### src/rtl/freq_divider_prog.sv
// Runtime-programmable integer clock divider with glitch-free divisor reload at period boundaries.
// Define FREQ_DIV_ODD_EN to add a negedge flop that gives exact 50 % duty for odd divisors.
module freq_divider_prog #(
  parameter int unsigned WIDTH       = 8,
  parameter int unsigned DEFAULT_DIV = 5
) (
  input  logic             clk,
  input  logic             rst,
  input  logic             en,
  input  logic [WIDTH-1:0] div_in,
  input  logic             div_load,
  output logic             out,
  output logic             tick,
  output logic [WIDTH-1:0] div_active,
  output logic             load_err
);

  localparam logic [WIDTH-1:0] DIV_RST = WIDTH'(DEFAULT_DIV);
  localparam logic [WIDTH-1:0] CNT_RST = WIDTH'(DEFAULT_DIV - 1);

  logic [WIDTH-1:0] cnt_q, cnt_d;
  logic [WIDTH-1:0] div_active_q, div_active_d;
  logic [WIDTH-1:0] div_pend_q, div_pend_d;
  logic [WIDTH-1:0] div_next;
  logic             p_q, p_d;
  logic             pend_vld_q, pend_vld_d;
  logic             tick_q, tick_d;
  logic             load_err_q, load_err_d;
  logic             wrap;
  logic             load_ok;

  always_comb begin
    wrap         = (cnt_q == (div_active_q - WIDTH'(1)));
    load_ok      = div_load && (div_in >= WIDTH'(2));
    load_err_d   = div_load && (div_in < WIDTH'(2));
    cnt_d        = cnt_q;
    p_d          = p_q;
    div_active_d = div_active_q;
    div_pend_d   = div_pend_q;
    pend_vld_d   = pend_vld_q;
    tick_d       = 1'b0;
    div_next     = div_active_q;

    if (en) begin
      tick_d = wrap;
      if (wrap) begin
        cnt_d = '0;
        if (pend_vld_q) begin
          div_next     = div_pend_q;
          div_active_d = div_pend_q;
          pend_vld_d   = 1'b0;
        end
      end else begin
        cnt_d = cnt_q + WIDTH'(1);
      end
      // High phase is sized by the divisor of the period being entered.
      p_d = (cnt_d < (div_next >> 1));
    end

    // Evaluated after the apply so a load on a wrap cycle stays queued.
    if (load_ok) begin
      div_pend_d = div_in;
      pend_vld_d = 1'b1;
    end
  end

  always_ff @(posedge clk or negedge rst) begin
    if (!rst) begin
      cnt_q        <= CNT_RST;
      p_q          <= 1'b0;
      div_active_q <= DIV_RST;
      div_pend_q   <= DIV_RST;
      pend_vld_q   <= 1'b0;
      tick_q       <= 1'b0;
      load_err_q   <= 1'b0;
    end else begin
      cnt_q        <= cnt_d;
      p_q          <= p_d;
      div_active_q <= div_active_d;
      div_pend_q   <= div_pend_d;
      pend_vld_q   <= pend_vld_d;
      tick_q       <= tick_d;
      load_err_q   <= load_err_d;
    end
  end

`ifdef FREQ_DIV_ODD_EN
  logic n_q;

  always_ff @(negedge clk or negedge rst) begin
    if (!rst) n_q <= 1'b0;
    else      n_q <= p_q;
  end

  // The half-cycle extension applies only to odd divisors.
  assign out = p_q | (n_q & div_active_q[0]);
`else
  assign out = p_q;
`endif

  assign tick       = tick_q;
  assign div_active = div_active_q;
  assign load_err   = load_err_q;

endmodule
### config.mk
export PLATFORM = ihp-sg13g2
export DESIGN_NAME = freq_divider_prog
export DESIGN_NICKNAME = d
export VERILOG_FILES = /design/src/rtl/freq_divider_prog.sv
export SDC_FILE = /design/constraint.sdc
export NUM_CORES = 1
export LEC_CHECK = 0
export BUFFER_PORTS_ARGS = -buffer_cell sg13g2_buf_1
export CORE_MARGIN = 25
export CORE_UTILIZATION = 50
export DETAILED_ROUTE_END_ITERATION = 7
export PLACE_DENSITY = 0.82
export REMOVE_ABC_BUFFERS = 1
export SYNTH_ARGS = -nofsm -noshare
export SYNTH_HDL_FRONTEND = slang
export SYNTH_SLANG_ARGS = --single-unit
### constraint.sdc
create_clock -name clk -period 2.8 [get_ports clk]
set_input_delay 0.56 -clock clk [delete_from_list [all_inputs] [get_ports clk]]
set_output_delay 0.56 -clock clk [all_outputs]
set_load 0.1 [all_outputs]
==> impl_metrics.csv, run 1 <==
group,metric,value,unit
route,via_per_inst,6.59,
floorplanning,die_y,129,um
yosys,synth_common_cells,"dfrbpq_1, o21ai_1, mux2_1",
global_route,grt-ovfl-total,0,
worst_setup_path,critPathKind,"register to register",
placed_design,io_buffers,22,
route,antenna_left,0,
yosys,seq_area_frac_synth,0.436,
timing,setup_viol,0,
finish,stdcell_count,222,
timing,final-hold-violation-count,0,
clocking,insertion_delay,0.19,ns
yosys,synthMostInstantiatedCell,"dfrbpq_1",
worst_setup_path,end_kind,"register",
floorplanning,fp.dieArea,16700,sq um
finish,drive_gt1_frac,0.0270,
global_route,antenna_found_initial,0,
route,drt-total-wl,5.57,mm
placed_design,dp_hpwl,4.50,mm
global_route,grt_pass1_wl,9.01,mm
placed_design,dp_cells,217,
yosys,yosys.area.top_type,"dfrbpq_1",
timing,skew,0.00243,ns
clocking,ctsHoldBuffers,0,
finish,syn_to_final_growth,5.77,%
yosys,netlist_instances,193,
yosys,synth.avg_cell_area,16.3,sq um
clocking,cts-root-buf,"buf_4",
clocking,cts.path.max_buffers,2,
timing,tightest_slew,0.430,ns
clocking,cts_setup_buffers,0,
status,outcome,"finished, final reports clean",
finish,antenna_cells,0,
route,routedWlPerCell,25.1,um
power,ir_drop,2310,uV
yosys,synth-seq-cells,28,
power,power_density,482,nW/um^2
worst_setup_path,worstPathArrival,2.20,ns
floorplanning,die_x,129,um
hold_path,min_path_type,"register to register",
timing,final.period_utilization,0.766,
timing,finalSetupTns,0,ns
worst_setup_path,worstPathMaxFanout,8,
clocking,clkSlewWorstSetupHoldPaths,0.05,ns
clocking,cts_tree,"built",
worst_setup_path,cp_data_required_time,2.85,ns
global_route,grt_max_degree,9,
floorplanning,rows,20,
placed_design,gp_congestion,0.481,
global_route,grt_pass1_vias,1472,
finish,nets,236,
yosys,syn_area,3140,sq um
timing,max_freq,0.466,GHz
power,p_leak,176,nW
route,first_pass_iters,4,
yosys,synth_top_flop_cell,"dfrbpq_1",
flow_run,drv_cap,0,
timing,drv_fanout,0,
clocking,post_cts_resize_count,0,
timing,fin_crit,2.15,ns
route,drtIter0Drc,95,
yosys,yosys.cell_types.count,30,
clocking,tritoncts.num_buffers,5,
yosys,netlist.area_leader.share,0.436,
global_route,grt_util_all_layers,0.0482,
yosys,yosysWarnings,1,
route,vias,1462,
timing,rsz0062_at_grt,"false",
clocking,htree_levels,2,
timing,maxSlewHeadroom,0.828,
clocking,cts.sinks,28,
worst_setup_path,start_kind,"register",
floorplanning,start_util,0.528,
floorplanning,io-pin-count,23,
timing,slew_viol_final,0,
floorplanning,core-area,5950,sq um
yosys,ys_top_cells_by_area,"dfrbpq_1, mux2_1, o21ai_1",
floorplanning,nWellTaps,0,
route,drcViolationCount,0,
power,report.power.total,0.00160,W
[layout by cell type (no fill, tap or decap)]
cell / instances
a21o_1: 7
a21oi_1: 13
a221oi_1: 4
a22oi_1: 3
and2_1: 4
and2_2: 1
and3_1: 1
and4_1: 2
buf_1: 34
buf_4: 5
dfrbpq_1: 28
inv_1: 11
mux2_1: 17
nand2_1: 14
nand2b_1: 4
nand3_1: 5
nand3b_1: 5
nand4_1: 3
nor2_1: 11
nor2b_1: 7
nor3_1: 4
nor4_1: 6
o21ai_1: 20
or2_1: 2
or3_1: 2
or4_1: 3
xnor2_1: 4
xor2_1: 2
[power by group]
part	total (W)	internal, W	switching [W]
Sequential	0.000778	0.000685	0.0000927
Combinational	0.000678	0.000252	0.000426
Clock	0.000146	0.0000661	0.0000794
[per-layer routing]
metal	global-route usage	routed length, um	vias to the layer above
Metal1	-	-	770
Metal2	0.122	2990	669
Metal3	0.0748	2460	23
Metal4	0.00170	131	0
Metal5	0	0	-
[critical path, stage by stage (launching register included)]
cell and delay (ns):
dfrbpq_1 0.24, nand3b_1 0.23, mux2_1 0.17, or4_1 0.20, a221oi_1 0.37, and2_2 0.22
buf_1 0.18, mux2_1 0.20, and2_1 0.08, a221oi_1 0.11
[final timing paths]
path,startpoint,to,slack [ns],depth (start not counted)
max,div_active[1],out,0.65,9
min reg2reg,div_pend_q[0],div_pend_q[0],0.31,2
max in group asynchronous,rst,div_active[5],1.57,3
min in group asynchronous,rst,div_active[7],0.66,1
max reg2reg,div_active[1],out,0.65,9
min,div_pend_q[0],div_pend_q[0],0.31,2
[cell families after synthesis]
logic type | count (synthesis) | share of synthesized area
XOR/XNOR | 6 | 0.0277
AO/OA/AOI/OAI | 47 | 0.152
buffers and inverters | 21 | 0.0629
flip-flops | 28 | 0.436
multiplexers | 17 | 0.0981
AND/OR/NAND/NOR | 74 | 0.223
[final cells by class]
cell class	instances	area (sq um)
Fill cell	341	2630
Inverter	11	59.9
Timing Repair Buffer	34	247
Multi-Input combinational cell	144	1570
Sequential cell	28	1370
Clock buffer	5	72.6
[sequential cells by signal, indices dropped and copies added, names as in the netlist]
register    flops
out             1
tick            1
cnt_q           8
div_active      8
pend_vld_q      1
load_err        1
div_pend_q      8
[metrics by stage]
stage,util,area (sq um),setup slack [ns],hold slack [ns]
finish,0.559,3330,0.655,0.307
global route,0.559,3330,0.525,0.321
CTS,0.559,3330,0.668,0.308
detailed placement,0.547,3250,0.687,0.294
global placement,0.547,3250,0.782,0.272
floorplan,-,3010,0.544,0.262
No activity file was read; power rests on OpenSTA's default activity.
==> run 2: changes to the inputs <==
--- a/config.mk
+++ b/config.mk
@@ -5,11 +5,12 @@
 export SDC_FILE = /design/constraint.sdc
 export NUM_CORES = 1
 export LEC_CHECK = 0
+export ABC_AREA = 1
 export BUFFER_PORTS_ARGS = -buffer_cell sg13g2_buf_1
 export CORE_MARGIN = 25
 export CORE_UTILIZATION = 50
 export DETAILED_ROUTE_END_ITERATION = 7
-export PLACE_DENSITY = 0.82
+export PLACE_DENSITY = 0.86
 export REMOVE_ABC_BUFFERS = 1
 export SYNTH_ARGS = -nofsm -noshare
 export SYNTH_HDL_FRONTEND = slang
==> constraint.sdc (replaced) <==
create_clock -name clk -period 1.9 [get_ports clk]
set_input_delay 0.38 -clock clk [delete_from_list [all_inputs] [get_ports clk]]
set_output_delay 0.38 -clock clk [all_outputs]
set_load 0.1 [all_outputs]
==> run 2 against run 1 <==
Compared with the run above: setup slack lost 0.64 ns; critical path depth up 10; clock power rose by 51%; worst hold slack worse by 0.0070 ns; design area increased by 1.2%; sequential power grew 19%; clock skew increased by 0.0032 ns; register-to-register slack worse by 0.64 ns; first-iteration DRC count shrank 6.3%; critical path type unchanged; critical endpoint unchanged; combinational power decreased by 46%.
==> impl_metrics.csv, run 2 <==
group,metric,value,unit
worst_setup_path,critPathKind,"register to register",
worst_setup_path,crit_top_cell,"nand2_1",
yosys,synth-seq-cells,28,
timing,setup_viol,0,
worst_setup_path,start_kind,"register",
route,vias,1553,
worst_setup_path,startpoint,"div_active[1]",
global_route,grt-ovfl-total,0,
floorplanning,core-area,5480,sq um
global_route,grtUsagemetal3,0.0741,
status,outcome,"finished, final reports clean",
floorplanning,nWellTaps,0,
yosys,netlist_instances,220,
timing,skew,0.00560,ns
yosys,yosys.cell_types.count,26,
yosys,synth_common_cells,"nand2_1, dfrbpq_1, inv_1",
timing,max_freq,0.530,GHz
clocking,cts-root-buf,"buf_4",
clocking,clkSlewWorstSetupHoldPaths,0.05,ns
route,antenna_left,0,
yosys,seq_area_frac_synth,0.464,
route,drcViolationCount,0,
route,via_per_inst,5.84,
finish,nets,280,
timing,fin_crit,1.89,ns
worst_setup_path,worstPathMaxFanout,4,
finish,stdcell_count,266,
global_route,grt_util_all_layers,0.0502,
worst_setup_path,critPathBufInv,2,
placed_design,dp_hpwl,4.35,mm
timing,rsz0062_at_grt,"true",
floorplanning,io-pin-count,23,
route,drt-total-wl,5.76,mm
power,p_leak,148,nW
timing,finalSetupTns,0,ns
global_route,grt_use_metal2,0.133,
global_route,grt-busiest-layer,"Metal2",
route,routedWlPerCell,21.6,um
global_route,grt_max_degree,9,
finish,design_area,3370,sq um
timing,maxSlewHeadroom,0.830,
worst_setup_path,path_cells,"inv_4 -> nand3_1 -> nor2b_2 -> nand3_1 -> nand2_2 -> xnor2_1 -> nor2_2 -> nand3_1 -> buf_4 -> o21ai_1 -> nor2_1 -> nor2_1 -> nand2_1 -> nand2_1 -> nand2_1 -> nand2_1 -> nand2_1 -> nand2_1 -> nand2_1",
global_route,antenna_found_initial,0,
floorplanning,die_y,127,um
route,first_pass_iters,4,
clocking,insertion_delay,0.21,ns
worst_setup_path,critical_path.top_delay_family,"simple AND/OR/NAND/NOR gates",
worst_setup_path,rr_startpoint,"div_active[1]",
finish,drive_gt1_frac,0.117,
floorplanning,die_x,127,um
worst_setup_path,cp_data_required_time,2.00,ns
floorplanning,start_util,0.539,
floorplanning,fp.dieArea,16100,sq um
worst_setup_path,worstPathArrival,1.98,ns
yosys,yosys.area.top_type,"dfrbpq_1",
placed_design,placed_area,3150,sq um
flow_run,drv_cap,0,
clocking,cts_tree,"built",
timing,slew_viol_final,0,
floorplanning,rows,19,
yosys,synthMostInstantiatedCell,"nand2_1",
placed_design,gp_congestion,0.499,
placed_design,io_buffers,22,
worst_setup_path,end_kind,"register",
yosys,ys_top_cells_by_area,"dfrbpq_1, nand2_1, o21ai_1",
finish,antenna_cells,0,
timing,final-hold-violation-count,0,
timing,drv_fanout,0,
finish,syn_to_final_growth,13.9,%
clocking,tritoncts.num_buffers,5,
yosys,netlist.area_leader.share,0.464,
clocking,ctsHoldBuffers,0,
power,power_density,449,nW/um^2
finish,layout_commonest_cell,"nand2_1",
power,ir_drop,4730,uV
timing,tightest_slew,0.427,ns
global_route,grt_pass1_vias,1457,
finish,layout_common_cells,"nand2_1, buf_1, dfrbpq_1",
global_route,gr-usage-metal4,0,
clocking,cts.path.max_buffers,2,
clocking,htree_levels,2,
global_route,grt_pass1_wl,8.88,mm
timing,holdWs,0.300,ns
yosys,syn_area,2950,sq um
worst_setup_path,max_stage_delay,0.21,ns
placed_design,dp_cells,247,
hold_path,hp-start,"div_pend_q[0]",
yosys,yosysWarnings,1,
yosys,synth.avg_cell_area,13.4,sq um
timing,final.period_utilization,0.992,
yosys,synth_top_flop_cell,"dfrbpq_1",
route,drtIter0Drc,89,
worst_setup_path,slowest_stage,"dfrbpq_2",
hold_path,min_path_type,"register to register",
clocking,cts.sinks,28,
==> run 2: cell count changes in the layout (fill, tap and decap cells not counted), moves of 4 or more <==
cell,before,now
nor2_1,11,21
inv_1,11,24
buf_1,34,41
nor4_1,6,1
nand3b_1,5,0
nand3_1,5,11
nor2_2,0,5
mux2_1,17,0
a221oi_1,4,0
a21o_1,7,0
nand2_2,0,8
nand2_1,14,51
==> run 2: routing by layer <==
metal / share of wire / routed length [um]
Metal5: 0 / 0
Metal4: 0.044 / 254
Metal3: 0.42 / 2400
Metal2: 0.54 / 3100
==> run 2: kinds of logic after synthesis <==
group / count (synthesis) / share of synthesized area
AOI/OAI and AO/OA: 35 / 0.110
xor gates and xnor gates: 4 / 0.0197
buffers and inverters: 32 / 0.0676
DFF: 28 / 0.464
and+or+nand+nor: 121 / 0.338
==> run 2: cell type report <==
| cell class | count | area (sq um) |
|---|---|---|
| Sequential cell | 28 | 1380 |
| Clock buffer | 5 | 72.6 |
| Multi-Input combinational cell | 160 | 1400 |
| Timing Repair Buffer | 46 | 359 |
| Inverter | 27 | 156 |
| Fill cell | 296 | 2120 |
==> run 2: final timing paths <==
path	cells past startpoint	slack [ns]	end
worst max-delay path	19	0.01	out
worst min-delay path	2	0.30	div_active[0]
max in group asynchronous	3	0.99	div_active[3]
worst min register to register	2	0.30	div_active[0]
worst max register to register	19	0.01	out
min in group asynchronous	1	0.49	cnt_q[6]
==> run 2: tightest hold or removal path, cell delays in order (launching register included) <==
cell and delay (ns):
dfrbpq_1 0.18, nor2_1 0.06, a21oi_1 0.03
==> run 2: where the power goes <==
part	internal, W	total [W]	switching (W)
Combinational	0.000140	0.000363	0.000223
Clock	0.0000974	0.000221	0.000124
Sequential	0.000877	0.000927	0.0000502
==> run 2: stage by stage <==
stage          worst slack (ns)  utilization  power, W
5_1_grt                  -0.165        0.614   0.00159
2_1_floorplan            -0.111            -   0.00119
3_5_place_dp            -0.0275        0.575   0.00128
6_report                 0.0148        0.614   0.00151
3_3_place_gp             0.0922        0.575   0.00126
4_1_cts                 0.00969        0.591   0.00149
==> run 2: what timing repair did <==
action | in CTS | in global routing
setup buffers | 1 | 13
pin swaps | 0 | 10
setup endpoints to repair | 1 | 7
resized for setup | 0 | 9
==> run 3: changes to the inputs <==
--- a/config.mk
+++ b/config.mk
@@ -8,9 +8,9 @@
 export ABC_AREA = 1
 export BUFFER_PORTS_ARGS = -buffer_cell sg13g2_buf_1
 export CORE_MARGIN = 25
-export CORE_UTILIZATION = 50
+export CORE_UTILIZATION = 44
 export DETAILED_ROUTE_END_ITERATION = 7
-export PLACE_DENSITY = 0.86
+export PLACE_DENSITY = 0.78
 export REMOVE_ABC_BUFFERS = 1
 export SYNTH_ARGS = -nofsm -noshare
 export SYNTH_HDL_FRONTEND = slang
==> run 3 against run 2 <==
Compared with the run above: flip-flop and latch count stayed put; largest power group unchanged; combinational power is 2% lower; cell count is 0.75% lower.
==> impl_metrics.csv, run 3 (synthesis results as in run 2) <==
group,metric,value,unit
status,outcome,"finished, final reports clean",
route,first_pass_iters,4,
worst_setup_path,rr_worst_depth,18,
clocking,cts_tree,"built",
placed_design,io_buffers,22,
finish,fill_cells,396,
floorplanning,start_util,0.459,
power,ir_drop,2510,uV
finish,syn_to_final_growth,12.6,%
timing,slew_viol_final,0,
timing,drv_fanout,0,
clocking,htree_levels,2,
worst_setup_path,r2r_end,"out",
timing,final.period_utilization,0.970,
finish,layout_common_cells,"nand2_1, buf_1, dfrbpq_1",
timing,rsz0062_at_grt,"true",
finish,stdcell_count,264,
timing,skew,0.00437,ns
timing,setup_viol,0,
floorplanning,fp.dieArea,17400,sq um
global_route,grt_pass1_wl,8.32,mm
timing,holdWs,0.293,ns
floorplanning,core-area,6440,sq um
clocking,insertion_delay,0.20,ns
placed_design,gp_congestion,0.484,
route,drcViolationCount,0,
hold_path,min_to,"out",
global_route,grt-ovfl-total,0,
worst_setup_path,start_kind,"register",
global_route,grt_util_all_layers,0.0421,
worst_setup_path,critPathKind,"register to register",
route,wl_metal2,2.82,mm
route,antenna_left,0,
worst_setup_path,crit_top_cell,"nand2_1",
worst_setup_path,end_kind,"register",
route,metal3WireLength,2.27,mm
worst_setup_path,worstPathMaxFanout,6,
floorplanning,nWellTaps,0,
route,routedWlPerCell,20.0,um
power,power_density,450,nW/um^2
placed_design,dp_slack,0.00658,ns
clocking,tritoncts.num_buffers,5,
floorplanning,io-pin-count,23,
worst_setup_path,worstPathArrival,1.93,ns
route,wl_metal4,201,um
timing,final-hold-violation-count,0,
finish,nets,278,
placed_design,dp_hpwl,4.27,mm
timing,tightest_slew,0.436,ns
hold_path,min_path_type,"register to register",
placed_design,dp_cells,249,
hold_path,hp-start,"out",
global_route,grt_pass1_vias,1388,
timing,maxSlewHeadroom,0.826,
clocking,cts-root-buf,"buf_4",
floorplanning,die_x,132,um
clocking,cts.sinks,28,
route,drt-total-wl,5.29,mm
timing,max_freq,0.543,GHz
worst_setup_path,max_stage_delay,0.22,ns
global_route,antenna_found_initial,0,
clocking,clkSlewWorstSetupHoldPaths,0.05,ns
clocking,cts.path.max_buffers,2,
route,vias,1498,
global_route,grt_max_degree,9,
worst_setup_path,cp_data_required_time,1.99,ns
route,drtIter0Drc,66,
timing,fin_ws,0.0571,ns
worst_setup_path,slowest_stage,"dfrbpq_2",
floorplanning,die_y,132,um
timing,finalSetupTns,0,ns
floorplanning,rows,21,
worst_setup_path,rr_startpoint,"div_active[1]",
flow_run,drv_cap,0,
route,via_per_inst,5.67,
clocking,ctsHoldBuffers,0,
timing,fin_crit,1.84,ns
worst_setup_path,path_cells,"inv_4 -> nand3_1 -> nor2b_2 -> nand3_1 -> nor2b_1 -> a21oi_1 -> nor2_2 -> nand3_1 -> buf_2 -> o21ai_1 -> buf_1 -> a22oi_1 -> nand2_1 -> nand2_1 -> nand2_1 -> nand2_1 -> nand2_1 -> nand2_1",
worst_setup_path,reg2reg_setup_slack,0.06,ns
power,p_leak,205,nW
finish,antenna_cells,0,
finish,layout_commonest_cell,"nand2_1",
hold_path,worstHoldPathCells,2,
finish,drive_gt1_frac,0.106,
==> run 3: changes by cell type in the layout (fill, tap and decap cells not counted), sizes merged <==
cell / change
buf: -2
==> run 3: what timing repair did <==
| item | in CTS | in global routing |
|---|---|---|
| endpoints found under the setup margin | 1 | 1 |
| setup buffers | 2 | 8 |
| pin swaps | 1 | 7 |
| resized for setup | 0 | 9 |
==> run 3: cell type report <==
type                    instances  area, sq um  share of cell area
multi-input cells             160         1390               0.419
flip-flops and latches         28         1380               0.414
clock buffers                   5         72.6              0.0218
inverters                      27          158              0.0475
repair buffers                 44          325              0.0977
==> run 3: per-layer routing <==
layer	track usage	part of all wire	vias to the layer above
Metal5	0	0	-
Metal4	0	0.038	0
Metal3	0.0665	0.43	40
Metal2	0.106	0.53	636
Metal1	-	-	822
==> run 3: per-stage QoR <==
stage,area (sq um),power [W],utilization
after detailed placement,3160,0.00128,0.491
after CTS,3250,0.00149,0.504
final,3330,0.00150,0.516
after global routing,3330,0.00157,0.516
after floorplan,2910,0.00119,-
after global placement,3160,0.00127,0.491
==> run 3: how the worst max path moves through the flow <==
stage	to	depth (start not counted)	slack, ns	from
after floorplan	out	18	-0.11	div_active[1]
after global placement	out	20	0.09	div_active[0]
after detailed placement	out	19	0.007	div_active[0]
after CTS	out	18	0.004	div_active[0]
after global routing	out	21	-0.07	div_active[1]
final	out	18	0.06	div_active[1]
==> run 3: where the power goes <==
| group | internal, W | total (W) | switching, W |
|---|---|---|---|
| clock | 0.0000973 | 0.000213 | 0.000115 |
| combinational | 0.000138 | 0.000355 | 0.000217 |
| sequential | 0.000877 | 0.000930 | 0.0000526 |
==> run 3: critical path: cells and delay by family (launching register included) <==
kind	cells	cell delay, ns
and+or+nand+nor	12	0.98
buffers and inverters	3	0.28
AOI/OAI and AO/OA	3	0.27
DFF	1	0.22
